<file path="src/rtl/audio_tone_gen.sv">
// Square-wave tone generator with iterative half-period divider.
// Optional mute input enabled by macro AUDIO_TONE_GEN_MUTE_EN.
module audio_tone_gen #(
    parameter int unsigned CLK_HZ = 50_000_000,
    parameter int unsigned FREQ_W = 24
) (
    input  logic              i_clk,
    input  logic              i_rst_n,
    input  logic [FREQ_W-1:0] i_freq,
`ifdef AUDIO_TONE_GEN_MUTE_EN
    input  logic              i_mute,
`endif
    output logic              o_pulse,
    output logic              o_tick,
    output logic              o_busy
);
    localparam int unsigned DW = FREQ_W + 1;

    typedef enum logic {
        S_IDLE,
        S_DIV
    } state_t;

    state_t            state_q, state_d;
    logic [FREQ_W-1:0] afreq_q, afreq_d;
    logic [DW-1:0]     dvs_q, dvs_d;
    logic [DW-1:0]     rem_q, rem_d;
    logic [31:0]       dvd_q, dvd_d;
    logic [4:0]        bit_q, bit_d;

    logic [DW:0]       shifted;
    logic [DW-1:0]     diff;
    logic              ge;
    logic [31:0]       quo_raw;
    logic [31:0]       result;
    logic              done;
    logic              silence;
    logic              mute;

    logic [31:0]       hp_q, hp_d;
    logic [31:0]       cnt_q, cnt_d;
    logic [31:0]       pend_q, pend_d;
    logic              pend_v_q, pend_v_d;
    logic              pulse_d, tick_d;
    logic              have_new;
    logic [31:0]       new_val;

`ifdef AUDIO_TONE_GEN_MUTE_EN
    assign mute = i_mute;
`else
    assign mute = 1'b0;
`endif

    // One restoring step; the dividend register doubles as quotient.
    assign shifted = {rem_q, dvd_q[31]};
    assign ge      = shifted >= {1'b0, dvs_q};
    assign diff    = shifted[DW-1:0] - dvs_q;
    assign quo_raw = {dvd_q[30:0], ge};
    assign result  = (quo_raw == 32'd0) ? 32'd1 : quo_raw;
    assign o_busy  = (state_q == S_DIV);

    // Divider state register and frequency tracking.
    always_ff @(posedge i_clk or negedge i_rst_n) begin
        if (!i_rst_n) begin
            state_q <= S_IDLE;
            afreq_q <= '0;
            dvs_q   <= '0;
            rem_q   <= '0;
            dvd_q   <= '0;
            bit_q   <= '0;
        end else begin
            state_q <= state_d;
            afreq_q <= afreq_d;
            dvs_q   <= dvs_d;
            rem_q   <= rem_d;
            dvd_q   <= dvd_d;
            bit_q   <= bit_d;
        end
    end

    // Start a division on a changed request, or go silent on zero.
    always_comb begin
        state_d = state_q;
        afreq_d = afreq_q;
        dvs_d   = dvs_q;
        rem_d   = rem_q;
        dvd_d   = dvd_q;
        bit_d   = bit_q;
        done    = 1'b0;
        silence = 1'b0;
        unique case (state_q)
            S_IDLE: begin
                if (i_freq == '0) begin
                    silence = 1'b1;
                    afreq_d = '0;
                end else if (i_freq != afreq_q) begin
                    afreq_d = i_freq;
                    dvs_d   = {i_freq, 1'b0};
                    rem_d   = '0;
                    dvd_d   = 32'(CLK_HZ);
                    bit_d   = '0;
                    state_d = S_DIV;
                end
            end
            S_DIV: begin
                rem_d = ge ? diff : shifted[DW-1:0];
                dvd_d = quo_raw;
                bit_d = bit_q + 5'd1;
                if (bit_q == 5'd31) begin
                    done    = 1'b1;
                    state_d = S_IDLE;
                end
            end
        endcase
    end

    // Tone phase registers.
    always_ff @(posedge i_clk or negedge i_rst_n) begin
        if (!i_rst_n) begin
            hp_q     <= '0;
            cnt_q    <= '0;
            pend_q   <= '0;
            pend_v_q <= 1'b0;
            o_pulse  <= 1'b0;
            o_tick   <= 1'b0;
        end else begin
            hp_q     <= hp_d;
            cnt_q    <= cnt_d;
            pend_q   <= pend_d;
            pend_v_q <= pend_v_d;
            o_pulse  <= pulse_d;
            o_tick   <= tick_d;
        end
    end

    // New half periods land only when idle/muted or on a toggle.
    always_comb begin
        hp_d     = hp_q;
        cnt_d    = cnt_q;
        pend_d   = pend_q;
        pend_v_d = pend_v_q;
        pulse_d  = o_pulse;
        tick_d   = 1'b0;
        have_new = done | pend_v_q;
        new_val  = done ? result : pend_q;
        if (silence) begin
            hp_d     = '0;
            cnt_d    = '0;
            pulse_d  = 1'b0;
            pend_v_d = 1'b0;
        end else if (mute || hp_q == 32'd0) begin
            cnt_d   = '0;
            pulse_d = 1'b0;
            if (have_new) begin
                hp_d     = new_val;
                pend_v_d = 1'b0;
            end
        end else if (cnt_q == hp_q - 32'd1) begin
            pulse_d = ~o_pulse;
            tick_d  = ~o_pulse;
            cnt_d   = '0;
            if (have_new) begin
                hp_d     = new_val;
                pend_v_d = 1'b0;
            end
        end else begin
            cnt_d = cnt_q + 32'd1;
            if (done) begin
                pend_d   = result;
                pend_v_d = 1'b1;
            end
        end
    end
endmodule

</file>
<file path="config.mk">
export PLATFORM = asap7
export DESIGN_NAME = audio_tone_gen
export DESIGN_NICKNAME = d
export VERILOG_FILES = /design/src/rtl/audio_tone_gen.sv
export SDC_FILE = /design/constraint.sdc
export NUM_CORES = 1
export LEC_CHECK = 0
export BUFFER_PORTS_ARGS = -buffer_cell BUFx2_ASAP7_75t_R
export CORE_ASPECT_RATIO = 0.75
export CORE_UTILIZATION = 55
export CORNER = WC
export CTS_CLUSTER_SIZE = 8
export DETAILED_ROUTE_END_ITERATION = 16
export PLACE_DENSITY = 0.85
export SLEW_MARGIN = 20
export SYNTH_ARGS = -nofsm -noshare
export SYNTH_HDL_FRONTEND = slang
export SYNTH_SLANG_ARGS = --single-unit
</file>
<file path="constraint.sdc">
# times in ps, capacitances in fF
create_clock -name i_clk -period 1510 [get_ports i_clk]
set_clock_uncertainty 20 [all_clocks]
set_input_delay 302 -clock i_clk [delete_from_list [all_inputs] [get_ports i_clk]]
set_output_delay 302 -clock i_clk [all_outputs]
set_load 1 [all_outputs]
</file>
==> metrics.json, run 1 <==
{
  "status": {"value": "finished, final reports clean"},
  "route.vias.total": {"value": 12610},
  "place.detailed.instances": {"value": 1495},
  "total_clock_buffers_created_by_cts": {"value": 30},
  "route.detailed.drc": {"value": 0},
  "setup-violations-final": {"value": 0},
  "yosys.area.top_type": {"value": "DFFASRHQNx1_ASAP7_75t_R"},
  "wl_m2": {"value": 1252, "unit": "um"},
  "std_cell_rows": {"value": 58},
  "irDropWorstVdd": {"value": 1.202, "unit": "mV"},
  "clock_tree.root_cell": {"value": "BUFx4_ASAP7_75t_R"},
  "grt_max_degree": {"value": 101},
  "place.gp.congestion": {"value": 0.5816},
  "clock-sinks": {"value": 210},
  "timing.hold.worst.class": {"value": "reg2reg"},
  "timing.final.crit_period": {"value": 950.1, "unit": "ps"},
  "fin_total_pwr": {"value": 0.0005389, "unit": "W"},
  "worstPathMaxFanout": {"value": 21},
  "start_util": {"value": 0.5589},
  "die_outline_area": {"value": 413.1, "unit": "um2"},
  "worst-slew-pin-transition": {"value": 239.5, "unit": "ps"},
  "drt-wirelength-per-cell": {"value": 2.271, "unit": "um"},
  "report.final.slew_viol_count": {"value": 0},
  "yosys_register_bits": {"value": 210},
  "fin_setup_tns": {"value": 0, "unit": "ps"},
  "coreArea": {"value": 329.8, "unit": "um2"},
  "share_of_synthesized_flip_flops_with_an_asynchronous_set_or_reset": {"value": 1.000},
  "antenna_cells": {"value": 0},
  "netlist_instances": {"value": 1240},
  "nets": {"value": 1444},
  "crit_path_frequent_cell": {"value": "AND5x1_ASAP7_75t_R"},
  "route.antenna.remaining_nets": {"value": 0},
  "finish.utilization": {"value": 0.6038},
  "crit_path_max_incr_delay": {"value": 134, "unit": "ps"},
  "nFillCells": {"value": 1575},
  "gr-usage-all-layers": {"value": 0.1009},
  "dr_wl_m3": {"value": 1685, "unit": "um"},
  "postRouteWirelength": {"value": 3482, "unit": "um"},
  "dp.final_hpwl": {"value": 2430, "unit": "um"},
  "finalCritPeriodShare": {"value": 0.6292},
  "drt_first_iter_violations": {"value": 368},
  "multiInputGateArea": {"value": 93.06, "unit": "um2"},
  "ff_latch_area": {"value": 79.61, "unit": "um2"},
  "io_pins": {"value": 29},
  "fp.dieW": {"value": 23.14, "unit": "um"},
  "synth.most_common_cell": {"value": "DFFASRHQNx1_ASAP7_75t_R"},
  "dr_wl_m4": {"value": 467, "unit": "um"},
  "synth.distinct_cells": {"value": 39},
  "ys_dominant_reg_cell": {"value": "DFFASRHQNx1_ASAP7_75t_R"},
  "max_cap_viols": {"value": 0},
  "grt.overflow.total": {"value": 0},
  "relative_slew_margins": {"value": 0.2514},
  "critical_path_arrival": {"value": 1067, "unit": "ps"},
  "cts_repair_resize_count": {"value": 0},
  "post-synth-top-area-fraction": {"value": 0.4319},
  "worstSetupEndpointType": {"value": "flip-flop"},
  "average_footprint_of_a_synthesized_cell": {"value": 0.1487, "unit": "um2"},
  "post-cts-setup-buffers": {"value": 0},
  "tritoncts": {"value": "done"},
  "cts.htree.levels": {"value": 1},
  "buffer_depth_of_the_longest_clock_path": {"value": 3},
  "place.port_buffers": {"value": 28},
  "clk_latency": {"value": 153, "unit": "ps"},
  "final_cell_count_no_fill": {"value": 1533},
  "crit_slowest_cell": {"value": "AND5x1_ASAP7_75t_R"},
  "grt_setup_unrepaired": {"value": "no"},
  "worstPathCellList": {"value": "AND5x1 -> AND5x1 -> AND4x1 -> XNOR2x2 -> AND4x1 -> AND5x1 -> AND2x2 -> OR3x1 -> BUFx2 -> AOI21x1"},
  "cts.reportedPaths.clkPinSlew": {"value": 21, "unit": "ps"},
  "ys.warnings.count": {"value": 1},
  "synth.yosys.seq_area_share": {"value": 0.4319},
  "worst_ep_required_time": {"value": 1627, "unit": "ps"},
  "worst_hold_slack": {"value": 63.12, "unit": "ps"},
  "post_synth_most_frequent_cells": {"value": "210 x DFFASRHQNx1_ASAP7_75t_R, 112 x BUFx2_ASAP7_75t_R, 86 x XNOR2x2_ASAP7_75t_R, 84 x AO21x1_ASAP7_75t_R, 83 x AND3x1_ASAP7_75t_R"},
  "max_freq": {"value": 1053, "unit": "MHz"},
  "cp-start-kind": {"value": "flip-flop"},
  "cts_hold_buffers": {"value": 0},
  "worst-setup-path-type": {"value": "reg2reg"},
  "die_height": {"value": 17.85, "unit": "um"},
  "drt_first_pass_iters": {"value": 5},
  "mappedNetlistArea": {"value": 184.3, "unit": "um2"},
  "final-hold-violation-count": {"value": 0},
  "drt-vias-per-instance": {"value": 8.222},
  "area_growth": {"value": 8.020, "unit": "%"},
  "first_global_vias": {"value": 10970},
  "grt_pass1_wl": {"value": 5592, "unit": "um"},
  "timing.reg2reg.setup_slack": {"value": 560, "unit": "ps"},
  "synth_top_cells_by_area": {"value": "DFFASRHQNx1_ASAP7_75t_R 43%, XNOR2x2_ASAP7_75t_R 7.5%, OAI21x1_ASAP7_75t_R 4.6%"},
  "static-leakage-power": {"value": 2008, "unit": "nW"},
  "power.density_cell_area": {"value": 2706, "unit": "nW/um2"},
  "layout-drive-gt1-share": {"value": 0.2371}
}
[worst max-delay path, delay by kind of cell, from the launching register on]
family          cells  cell delay (ps)
xor+xnor            1               39
simple gates        7              583
buf+inv             1              125
flops               1              120
compound gates      1               35
[power by group]
group	switching (W)	leakage, nW	internal [W]	total, W
Sequential	0.0000367	499	0.000151	0.000188
Combinational	0.000111	1400	0.000140	0.000252
Clock	0.0000435	106	0.0000557	0.0000993
[per-stage QoR]
step,setup slack (ps),cell area (um2)
CTS,570.7,197.5
detailed placement,445.9,192.0
floorplan,655.5,193.5
global placement,458.4,192.0
global route,534.8,199.1
finish,559.9,199.1
[logic make-up after synthesis]
group                    Yosys count  synth area share
AO/OA/AOI/OAI                    330            0.2049
other                              1         0.0002373
buffers and inverters            190           0.06328
flip-flops                       210            0.4319
adder cells (fa/ha/maj)           10          0.007514
AND/OR/NAND/NOR                  386            0.1939
XOR/XNOR                         113           0.09832
[worst paths after layout]
path,from,to,cells past startpoint
max reg2reg,hp_q[2],pend_q[12],10
max in group asynchronous,i_rst_n,pend_q[19],4
min reg2reg,pend_q[21],pend_q[21],1
min in group asynchronous,i_rst_n,afreq_q[0],1
min,pend_q[21],pend_q[21],1
max,hp_q[2],pend_q[12],10
[sequential cells by signal (all words and copies together), names as in the netlist, 5 cells and up]
name / cells
cnt_q: 32
hp_q: 32
dvd_q: 32
rem_q: 25
afreq_q: 24
bit_q: 5
pend_q: 32
dvs_q: 24
[layout make-up]
class	count	area share
clock buffers	31	0.02746
clock inverters	1	0.0005126
inverters	76	0.01677
multi-input cells	839	0.4674
flip-flops and latches	210	0.3998
well taps	116	0.01699
tie cells	210	0.04613
repair buffers	50	0.02497
[layer usage]
metal | track usage | share of wire
M7 | 0 | 0
M5 | 0.01700 | 0.022
M2 | 0.2697 | 0.36
M3 | 0.1913 | 0.48
M4 | 0.02065 | 0.13
M6 | 0 | 0
[cells in the final DEF, fill, tap and decap left out, drive strengths merged, types with 5 or more instances in the layout]
cell         n
OAI21       72
INV         77
MAJ          9
AND5        10
AO21        84
BUF         81
OAI22       22
NAND3        6
AND3        83
OR4         12
AND2        78
XNOR2       86
OA21         9
OR5          9
OR3         75
NOR3         5
DFFASRHQN  210
OA211       16
AOI22       14
AOI21       48
XOR2        27
TIEHI      210
OR2         19
AO32        48
NOR2        33
AND4        27
NAND2       29
Note: power is estimated with default switching activity, not from simulation.
==> inputs of run 2 (changes only) <==
Clock period 1510 ps to 920 ps, I/O delays scaled along.
==> run 2 against run 1 <==
  * Via count down 0.67%
  * Fmax up 8.6%
  * Register-to-register slack got worse by 520 ps
  * Power increased by 63%
  * Die area is the same
  * First-iteration DRC count up 15%
  * Non-clock buffer count rose by 5
  * Worst setup slack worse by 520 ps
  * Clock power is 65% higher
  * Utilization shrank 0.084 points
  * Sequential power grew 63%
  * Worst hold slack got worse by 30 ps
==> metrics.json, run 2 (same netlist as run 1, synthesis figures left out) <==
{
  "area_growth": {"value": 7.870, "unit": "%"},
  "post-cts-setup-buffers": {"value": 0},
  "power.sequential.fraction": {"value": 0.349},
  "std_cell_rows": {"value": 58},
  "clk_latency": {"value": 152, "unit": "ps"},
  "setup-violations-final": {"value": 0},
  "report.final.slew_viol_count": {"value": 0},
  "max_cap_viols": {"value": 0},
  "nets": {"value": 1449},
  "switching_share": {"value": 0.3507},
  "route.antenna.remaining_nets": {"value": 0},
  "dr_wl_m4": {"value": 452, "unit": "um"},
  "status": {"value": "finished, final reports clean"},
  "worstPathCellList": {"value": "OR5x1 -> OR5x1 -> OR3x1 -> OR5x1 -> OR3x1 -> OR3x1 -> OR2x2 -> OR3x1 -> XOR2x2 -> AND2x4"},
  "clock_tree.root_cell": {"value": "BUFx4_ASAP7_75t_R"},
  "clock-sinks": {"value": 210},
  "grt_setup_unrepaired": {"value": "no"},
  "worst-setup-path-type": {"value": "reg2reg"},
  "die_outline_area": {"value": 413.1, "unit": "um2"},
  "timing.reg2reg.setup_slack": {"value": 45, "unit": "ps"},
  "fin_setup_tns": {"value": 0, "unit": "ps"},
  "route.vias.total": {"value": 12520},
  "layout-drive-gt1-share": {"value": 0.2409},
  "start_util": {"value": 0.5589},
  "route.detailed.drc": {"value": 0},
  "dr_wl_m3": {"value": 1640, "unit": "um"},
  "gr-usage-all-layers": {"value": 0.09843},
  "internal-power": {"value": 0.0005698, "unit": "W"},
  "coreArea": {"value": 329.8, "unit": "um2"},
  "total_clock_buffers_created_by_cts": {"value": 30},
  "grt_max_degree": {"value": 83},
  "cts_repair_resize_count": {"value": 0},
  "finalCritPeriodShare": {"value": 0.9513},
  "worst_ep_required_time": {"value": 1014, "unit": "ps"},
  "die_height": {"value": 17.85, "unit": "um"},
  "fin_total_pwr": {"value": 0.0008807, "unit": "W"},
  "p_switching": {"value": 0.0003089, "unit": "W"},
  "buffer_depth_of_the_longest_clock_path": {"value": 3},
  "timing.final.crit_period": {"value": 875.2, "unit": "ps"},
  "static-leakage-power": {"value": 2006, "unit": "nW"},
  "drt-vias-per-instance": {"value": 8.131},
  "worstSetupEndpointType": {"value": "flip-flop"},
  "cp-start-kind": {"value": "flip-flop"},
  "relative_slew_margins": {"value": 0.2189},
  "cts_hold_buffers": {"value": 0},
  "cts.htree.levels": {"value": 1},
  "postRouteWirelength": {"value": 3382, "unit": "um"},
  "first_global_vias": {"value": 11010},
  "cts.reportedPaths.clkPinSlew": {"value": 21, "unit": "ps"},
  "dp.final_hpwl": {"value": 2401, "unit": "um"},
  "power.density_cell_area": {"value": 4429, "unit": "nW/um2"},
  "tritoncts": {"value": "done"},
  "worst-path-stages": {"value": 10},
  "drt_first_pass_iters": {"value": 4},
  "critical_path.top_delay_family": {"value": "simple AND/OR/NAND/NOR gates"},
  "place.port_buffers": {"value": 28},
  "crit_path_max_incr_delay": {"value": 118, "unit": "ps"},
  "crit_slowest_cell": {"value": "DFFASRHQNx1_ASAP7_75t_R"},
  "grt.overflow.total": {"value": 0},
  "final_cell_mix": {"value": "210 x DFFASRHQNx1_ASAP7_75t_R, 210 x TIEHIx1_ASAP7_75t_R, 86 x XNOR2x2_ASAP7_75t_R"},
  "share_clk_of_total_power": {"value": 0.186},
  "antenna_cells": {"value": 0},
  "drt_first_iter_violations": {"value": 422},
  "drt-wirelength-per-cell": {"value": 2.196, "unit": "um"},
  "timing.hold.worst.class": {"value": "in2async"},
  "combPwrFrac": {"value": 0.465},
  "critical_path_arrival": {"value": 970, "unit": "ps"},
  "worst_hold_slack": {"value": 32.64, "unit": "ps"},
  "crit_path_frequent_cell": {"value": "OR3x1_ASAP7_75t_R"},
  "max_freq": {"value": 1143, "unit": "MHz"},
  "wl_m2": {"value": 1209, "unit": "um"},
  "io_pins": {"value": 29},
  "final-hold-violation-count": {"value": 0},
  "irDropWorstVdd": {"value": 1.886, "unit": "mV"},
  "nFillCells": {"value": 1583},
  "grt_pass1_wl": {"value": 5501, "unit": "um"},
  "place.gp.congestion": {"value": 0.5864},
  "crit_buf_inv": {"value": 0},
  "r2r_cells": {"value": 10},
  "worstPathMaxFanout": {"value": 5},
  "fp.dieW": {"value": 23.14, "unit": "um"},
  "worst-slew-pin-transition": {"value": 250.0, "unit": "ps"}
}
run 2: cell count changes in the layout (fill, tap and decap cells not counted), sizes merged:
| cell | previous run | this run |
|---|---|---|
| BUF | 81 | 88 |
run 2: routing by layer:
layer / global-route usage / up-vias / part of all wire
M5: 0.01807 / 0 / 0.023
M4: 0.02253 / 78 / 0.13
M6: 0 / 0 / 0
M3: 0.1891 / 928 / 0.48
M2: 0.2559 / 7018 / 0.36
M7: 0 / - / 0
M1: - / 4497 / -
run 2: worst reg2reg max path, stage delays in order, from the launching register on:
cell                     delay [ps]
DFFASRHQNx1_ASAP7_75t_R         118
OR5x1_ASAP7_75t_R               106
OR5x1_ASAP7_75t_R               101
OR3x1_ASAP7_75t_R                69
OR5x1_ASAP7_75t_R                86
OR3x1_ASAP7_75t_R                66
OR3x1_ASAP7_75t_R                70
OR2x2_ASAP7_75t_R                54
OR3x1_ASAP7_75t_R                63
XOR2x2_ASAP7_75t_R               59
AND2x4_ASAP7_75t_R               27
run 2: layout make-up:
class	instances	area, um2	area share
multi-input combinational	839	93.06	0.4680
sequential	210	79.61	0.4004
tie	210	9.185	0.04619
clock buffer	33	5.613	0.02823
timing repair buffer	55	4.578	0.02302
tap	116	3.383	0.01701
inverter	76	3.339	0.01679
clock inverter	1	0.07290	0.0003666
run 2: worst paths after layout:
check | start | to
max | cnt_q[1] | cnt_q[27]
min in group i_clk | i_freq[9] | dvs_q[10]
min | i_rst_n | dvs_q[4]
max reg2reg | cnt_q[1] | cnt_q[27]
min reg2reg | dvd_q[31] | rem_q[0]
max in group asynchronous | i_rst_n | cnt_q[1]
run 2: power by group through the flow:
stage | logic, W | clock network, W | registers, W
detailed placement | 0.000407 | 0 | 0.000310
global placement | 0.000399 | 0 | 0.000309
floorplan | 0.000404 | 0 | 0.000300
CTS | 0.000407 | 0.000166 | 0.000307
finish | 0.000409 | 0.000164 | 0.000307
global route | 0.000427 | 0.000174 | 0.000311
run 2: per-stage QoR:
step           cells  cell area, um2  setup WS [ps]  utilization
2_1_floorplan   1449           193.5          65.46            -
3_3_place_gp    1504           192.9          74.22       0.5849
3_5_place_dp    1506           193.2          62.57       0.5857
4_1_cts         1540           198.8          52.64       0.6029
5_1_grt         1540           198.8          28.95       0.6029
6_report        1540           198.8          44.76       0.6029
==> inputs of run 3 (changes only) <==
Settings changed: CAP_MARGIN from default to 15, GPL_TIMING_DRIVEN from default to 0.
==> run 3 against run 2 <==
  * Fmax is 3.6% lower
  * Critical path depth up 2
  * Sequential power is essentially flat
  * Utilization rose by 2.2 points
  * Highest routed layer unchanged
  * Cell count grew 5.9%
  * Critical path type unchanged
  * First-iteration DRC count is 18% lower
  * Register-to-register slack got worse by 33 ps
  * Via count increased by 4.3%
  * Power increased by 4.5%
==> metrics.json, run 3 (same netlist as run 1, synthesis figures left out) <==
{
  "detailedPlace.worstSlack": {"value": 21.99, "unit": "ps"},
  "clock_tree.root_cell": {"value": "BUFx4_ASAP7_75t_R"},
  "place.detailed.instances": {"value": 1596},
  "drt_first_pass_iters": {"value": 4},
  "nets": {"value": 1541},
  "drt_first_iter_violations": {"value": 348},
  "die_height": {"value": 17.85, "unit": "um"},
  "gr-usage-all-layers": {"value": 0.1083},
  "worstPathMaxFanout": {"value": 7},
  "total_clock_buffers_created_by_cts": {"value": 30},
  "worst-slew-pin-transition": {"value": 157.4, "unit": "ps"},
  "tritoncts": {"value": "done"},
  "relative_slew_margins": {"value": 0.5082},
  "finalInstanceArea": {"value": 206.0, "unit": "um2"},
  "dr_wl_m4": {"value": 614, "unit": "um"},
  "fp.dieW": {"value": 23.14, "unit": "um"},
  "antenna_cells": {"value": 0},
  "layout-drive-gt1-share": {"value": 0.2838},
  "cts.htree.levels": {"value": 1},
  "worst_ep_required_time": {"value": 1020, "unit": "ps"},
  "cts.reportedPaths.clkPinSlew": {"value": 22, "unit": "ps"},
  "grt_pass1_wl": {"value": 5945, "unit": "um"},
  "start_util": {"value": 0.5589},
  "drt-vias-per-instance": {"value": 8.009},
  "dp.final_hpwl": {"value": 2752, "unit": "um"},
  "worst-setup-path-type": {"value": "reg2reg"},
  "irDropWorstVdd": {"value": 2.010, "unit": "mV"},
  "setup-violations-final": {"value": 0},
  "final_cell_mix": {"value": "210 x DFFASRHQNx1_ASAP7_75t_R, 210 x TIEHIx1_ASAP7_75t_R, 142 x BUFx2_ASAP7_75t_R"},
  "ff_latch_area": {"value": 79.61, "unit": "um2"},
  "coreArea": {"value": 329.8, "unit": "um2"},
  "layout_setup_ws": {"value": 12.25, "unit": "ps"},
  "wl_m2": {"value": 1350, "unit": "um"},
  "grt.overflow.total": {"value": 0},
  "fin_setup_tns": {"value": 0, "unit": "ps"},
  "die_outline_area": {"value": 413.1, "unit": "um2"},
  "finalCritPeriodShare": {"value": 0.9867},
  "route.antenna.remaining_nets": {"value": 0},
  "static-leakage-power": {"value": 2127, "unit": "nW"},
  "clk_latency": {"value": 159, "unit": "ps"},
  "io_pins": {"value": 29},
  "critical_path_arrival": {"value": 1008, "unit": "ps"},
  "power.density_cell_area": {"value": 4467, "unit": "nW/um2"},
  "std_cell_rows": {"value": 58},
  "r2r_cells": {"value": 12},
  "cts_repair_resize_count": {"value": 0},
  "final_cell_count_no_fill": {"value": 1631},
  "clock-sinks": {"value": 210},
  "cp-start-kind": {"value": "flip-flop"},
  "max_freq": {"value": 1102, "unit": "MHz"},
  "route.detailed.drc": {"value": 0},
  "postRouteWirelength": {"value": 3695, "unit": "um"},
  "route.vias.total": {"value": 13060},
  "buffer_depth_of_the_longest_clock_path": {"value": 3},
  "finish.utilization": {"value": 0.6246},
  "nFillCells": {"value": 1566},
  "first_global_vias": {"value": 11720},
  "status": {"value": "finished, final reports clean"},
  "detailed_place.area": {"value": 200.3, "unit": "um2"},
  "timing.final.crit_period": {"value": 907.8, "unit": "ps"},
  "multiInputGateArea": {"value": 93.02, "unit": "um2"},
  "drt-wirelength-per-cell": {"value": 2.265, "unit": "um"},
  "dr_wl_m3": {"value": 1638, "unit": "um"},
  "final-hold-violation-count": {"value": 0},
  "place.gp.congestion": {"value": 0.5921},
  "timing.hold.worst.class": {"value": "in2async"},
  "report.final.slew_viol_count": {"value": 0},
  "max_cap_viols": {"value": 0},
  "worstSetupEndpointType": {"value": "flip-flop"},
  "area_growth": {"value": 11.75, "unit": "%"},
  "grt_max_degree": {"value": 63},
  "place.port_buffers": {"value": 28}
}
run 3: final cells by class:
class,instances,share of cell area
tie,210,0.04459
multi-input combinational,839,0.4516
inverter,76,0.01614
tap,116,0.01642
buffer,114,0.04048
clock buffer,31,0.02477
timing repair buffer,33,0.01748
clock inverter,2,0.002123
sequential,210,0.3864
run 3: per-stage QoR:
| stage | hold slack, ps | total power, W |
|---|---|---|
| after global placement | 61.83 | 0.0007504 |
| after CTS | 13.79 | 0.0009167 |
| after global routing | 6.254 | 0.0009520 |
| after detailed placement | 63.07 | 0.0007598 |
| final | 15.55 | 0.0009203 |
| after floorplan | 59.79 | 0.0007042 |
run 3: per-layer routing:
layer | vias to the layer above | global-route usage | share of wire
M6 | 0 | 0 | 0
M3 | 1161 | 0.1941 | 0.44
M1 | 4680 | - | -
M4 | 99 | 0.02806 | 0.17
M7 | - | 0 | 0
M5 | 0 | 0.01944 | 0.025
M2 | 7123 | 0.2966 | 0.37
run 3: final timing paths:
path | to | slack, ps | from
setup / recovery | cnt_q[27] | 12 | cnt_q[0]
hold / removal | afreq_q[9] | 16 | i_rst_n
setup reg to reg | cnt_q[27] | 12 | cnt_q[0]
hold reg to reg | pend_q[17] | 62 | pend_q[17]
max in group asynchronous | cnt_q[10] | 659 | i_rst_n
min in group i_clk | dvs_q[15] | 46 | i_freq[14]
run 3: what timing repair did:
action | 4_1_cts | 5_1_grt
setup buffers | 0 | 2
endpoints found under the setup margin | 0 | 1
hold buffers | 0 | 0
run 3: report_power, final:
part           switching [W]  internal, W
Clock              0.0000729    0.0000850
Sequential         0.0000609     0.000247
Combinational       0.000193     0.000259
Total               0.000327     0.000591
run 3: worst max-delay path, stage by stage, from the launching register on:
cell	delay, ps
DFFASRHQNx1_ASAP7_75t_R	86
BUFx3_ASAP7_75t_R	43
OR5x1_ASAP7_75t_R	98
OR5x1_ASAP7_75t_R	98
OR3x1_ASAP7_75t_R	69
OR5x1_ASAP7_75t_R	79
BUFx3_ASAP7_75t_R	41
OR3x1_ASAP7_75t_R	65
OR3x1_ASAP7_75t_R	71
OR2x2_ASAP7_75t_R	54
OR3x1_ASAP7_75t_R	60
XOR2x2_ASAP7_75t_R	58
AND2x4_ASAP7_75t_R	27
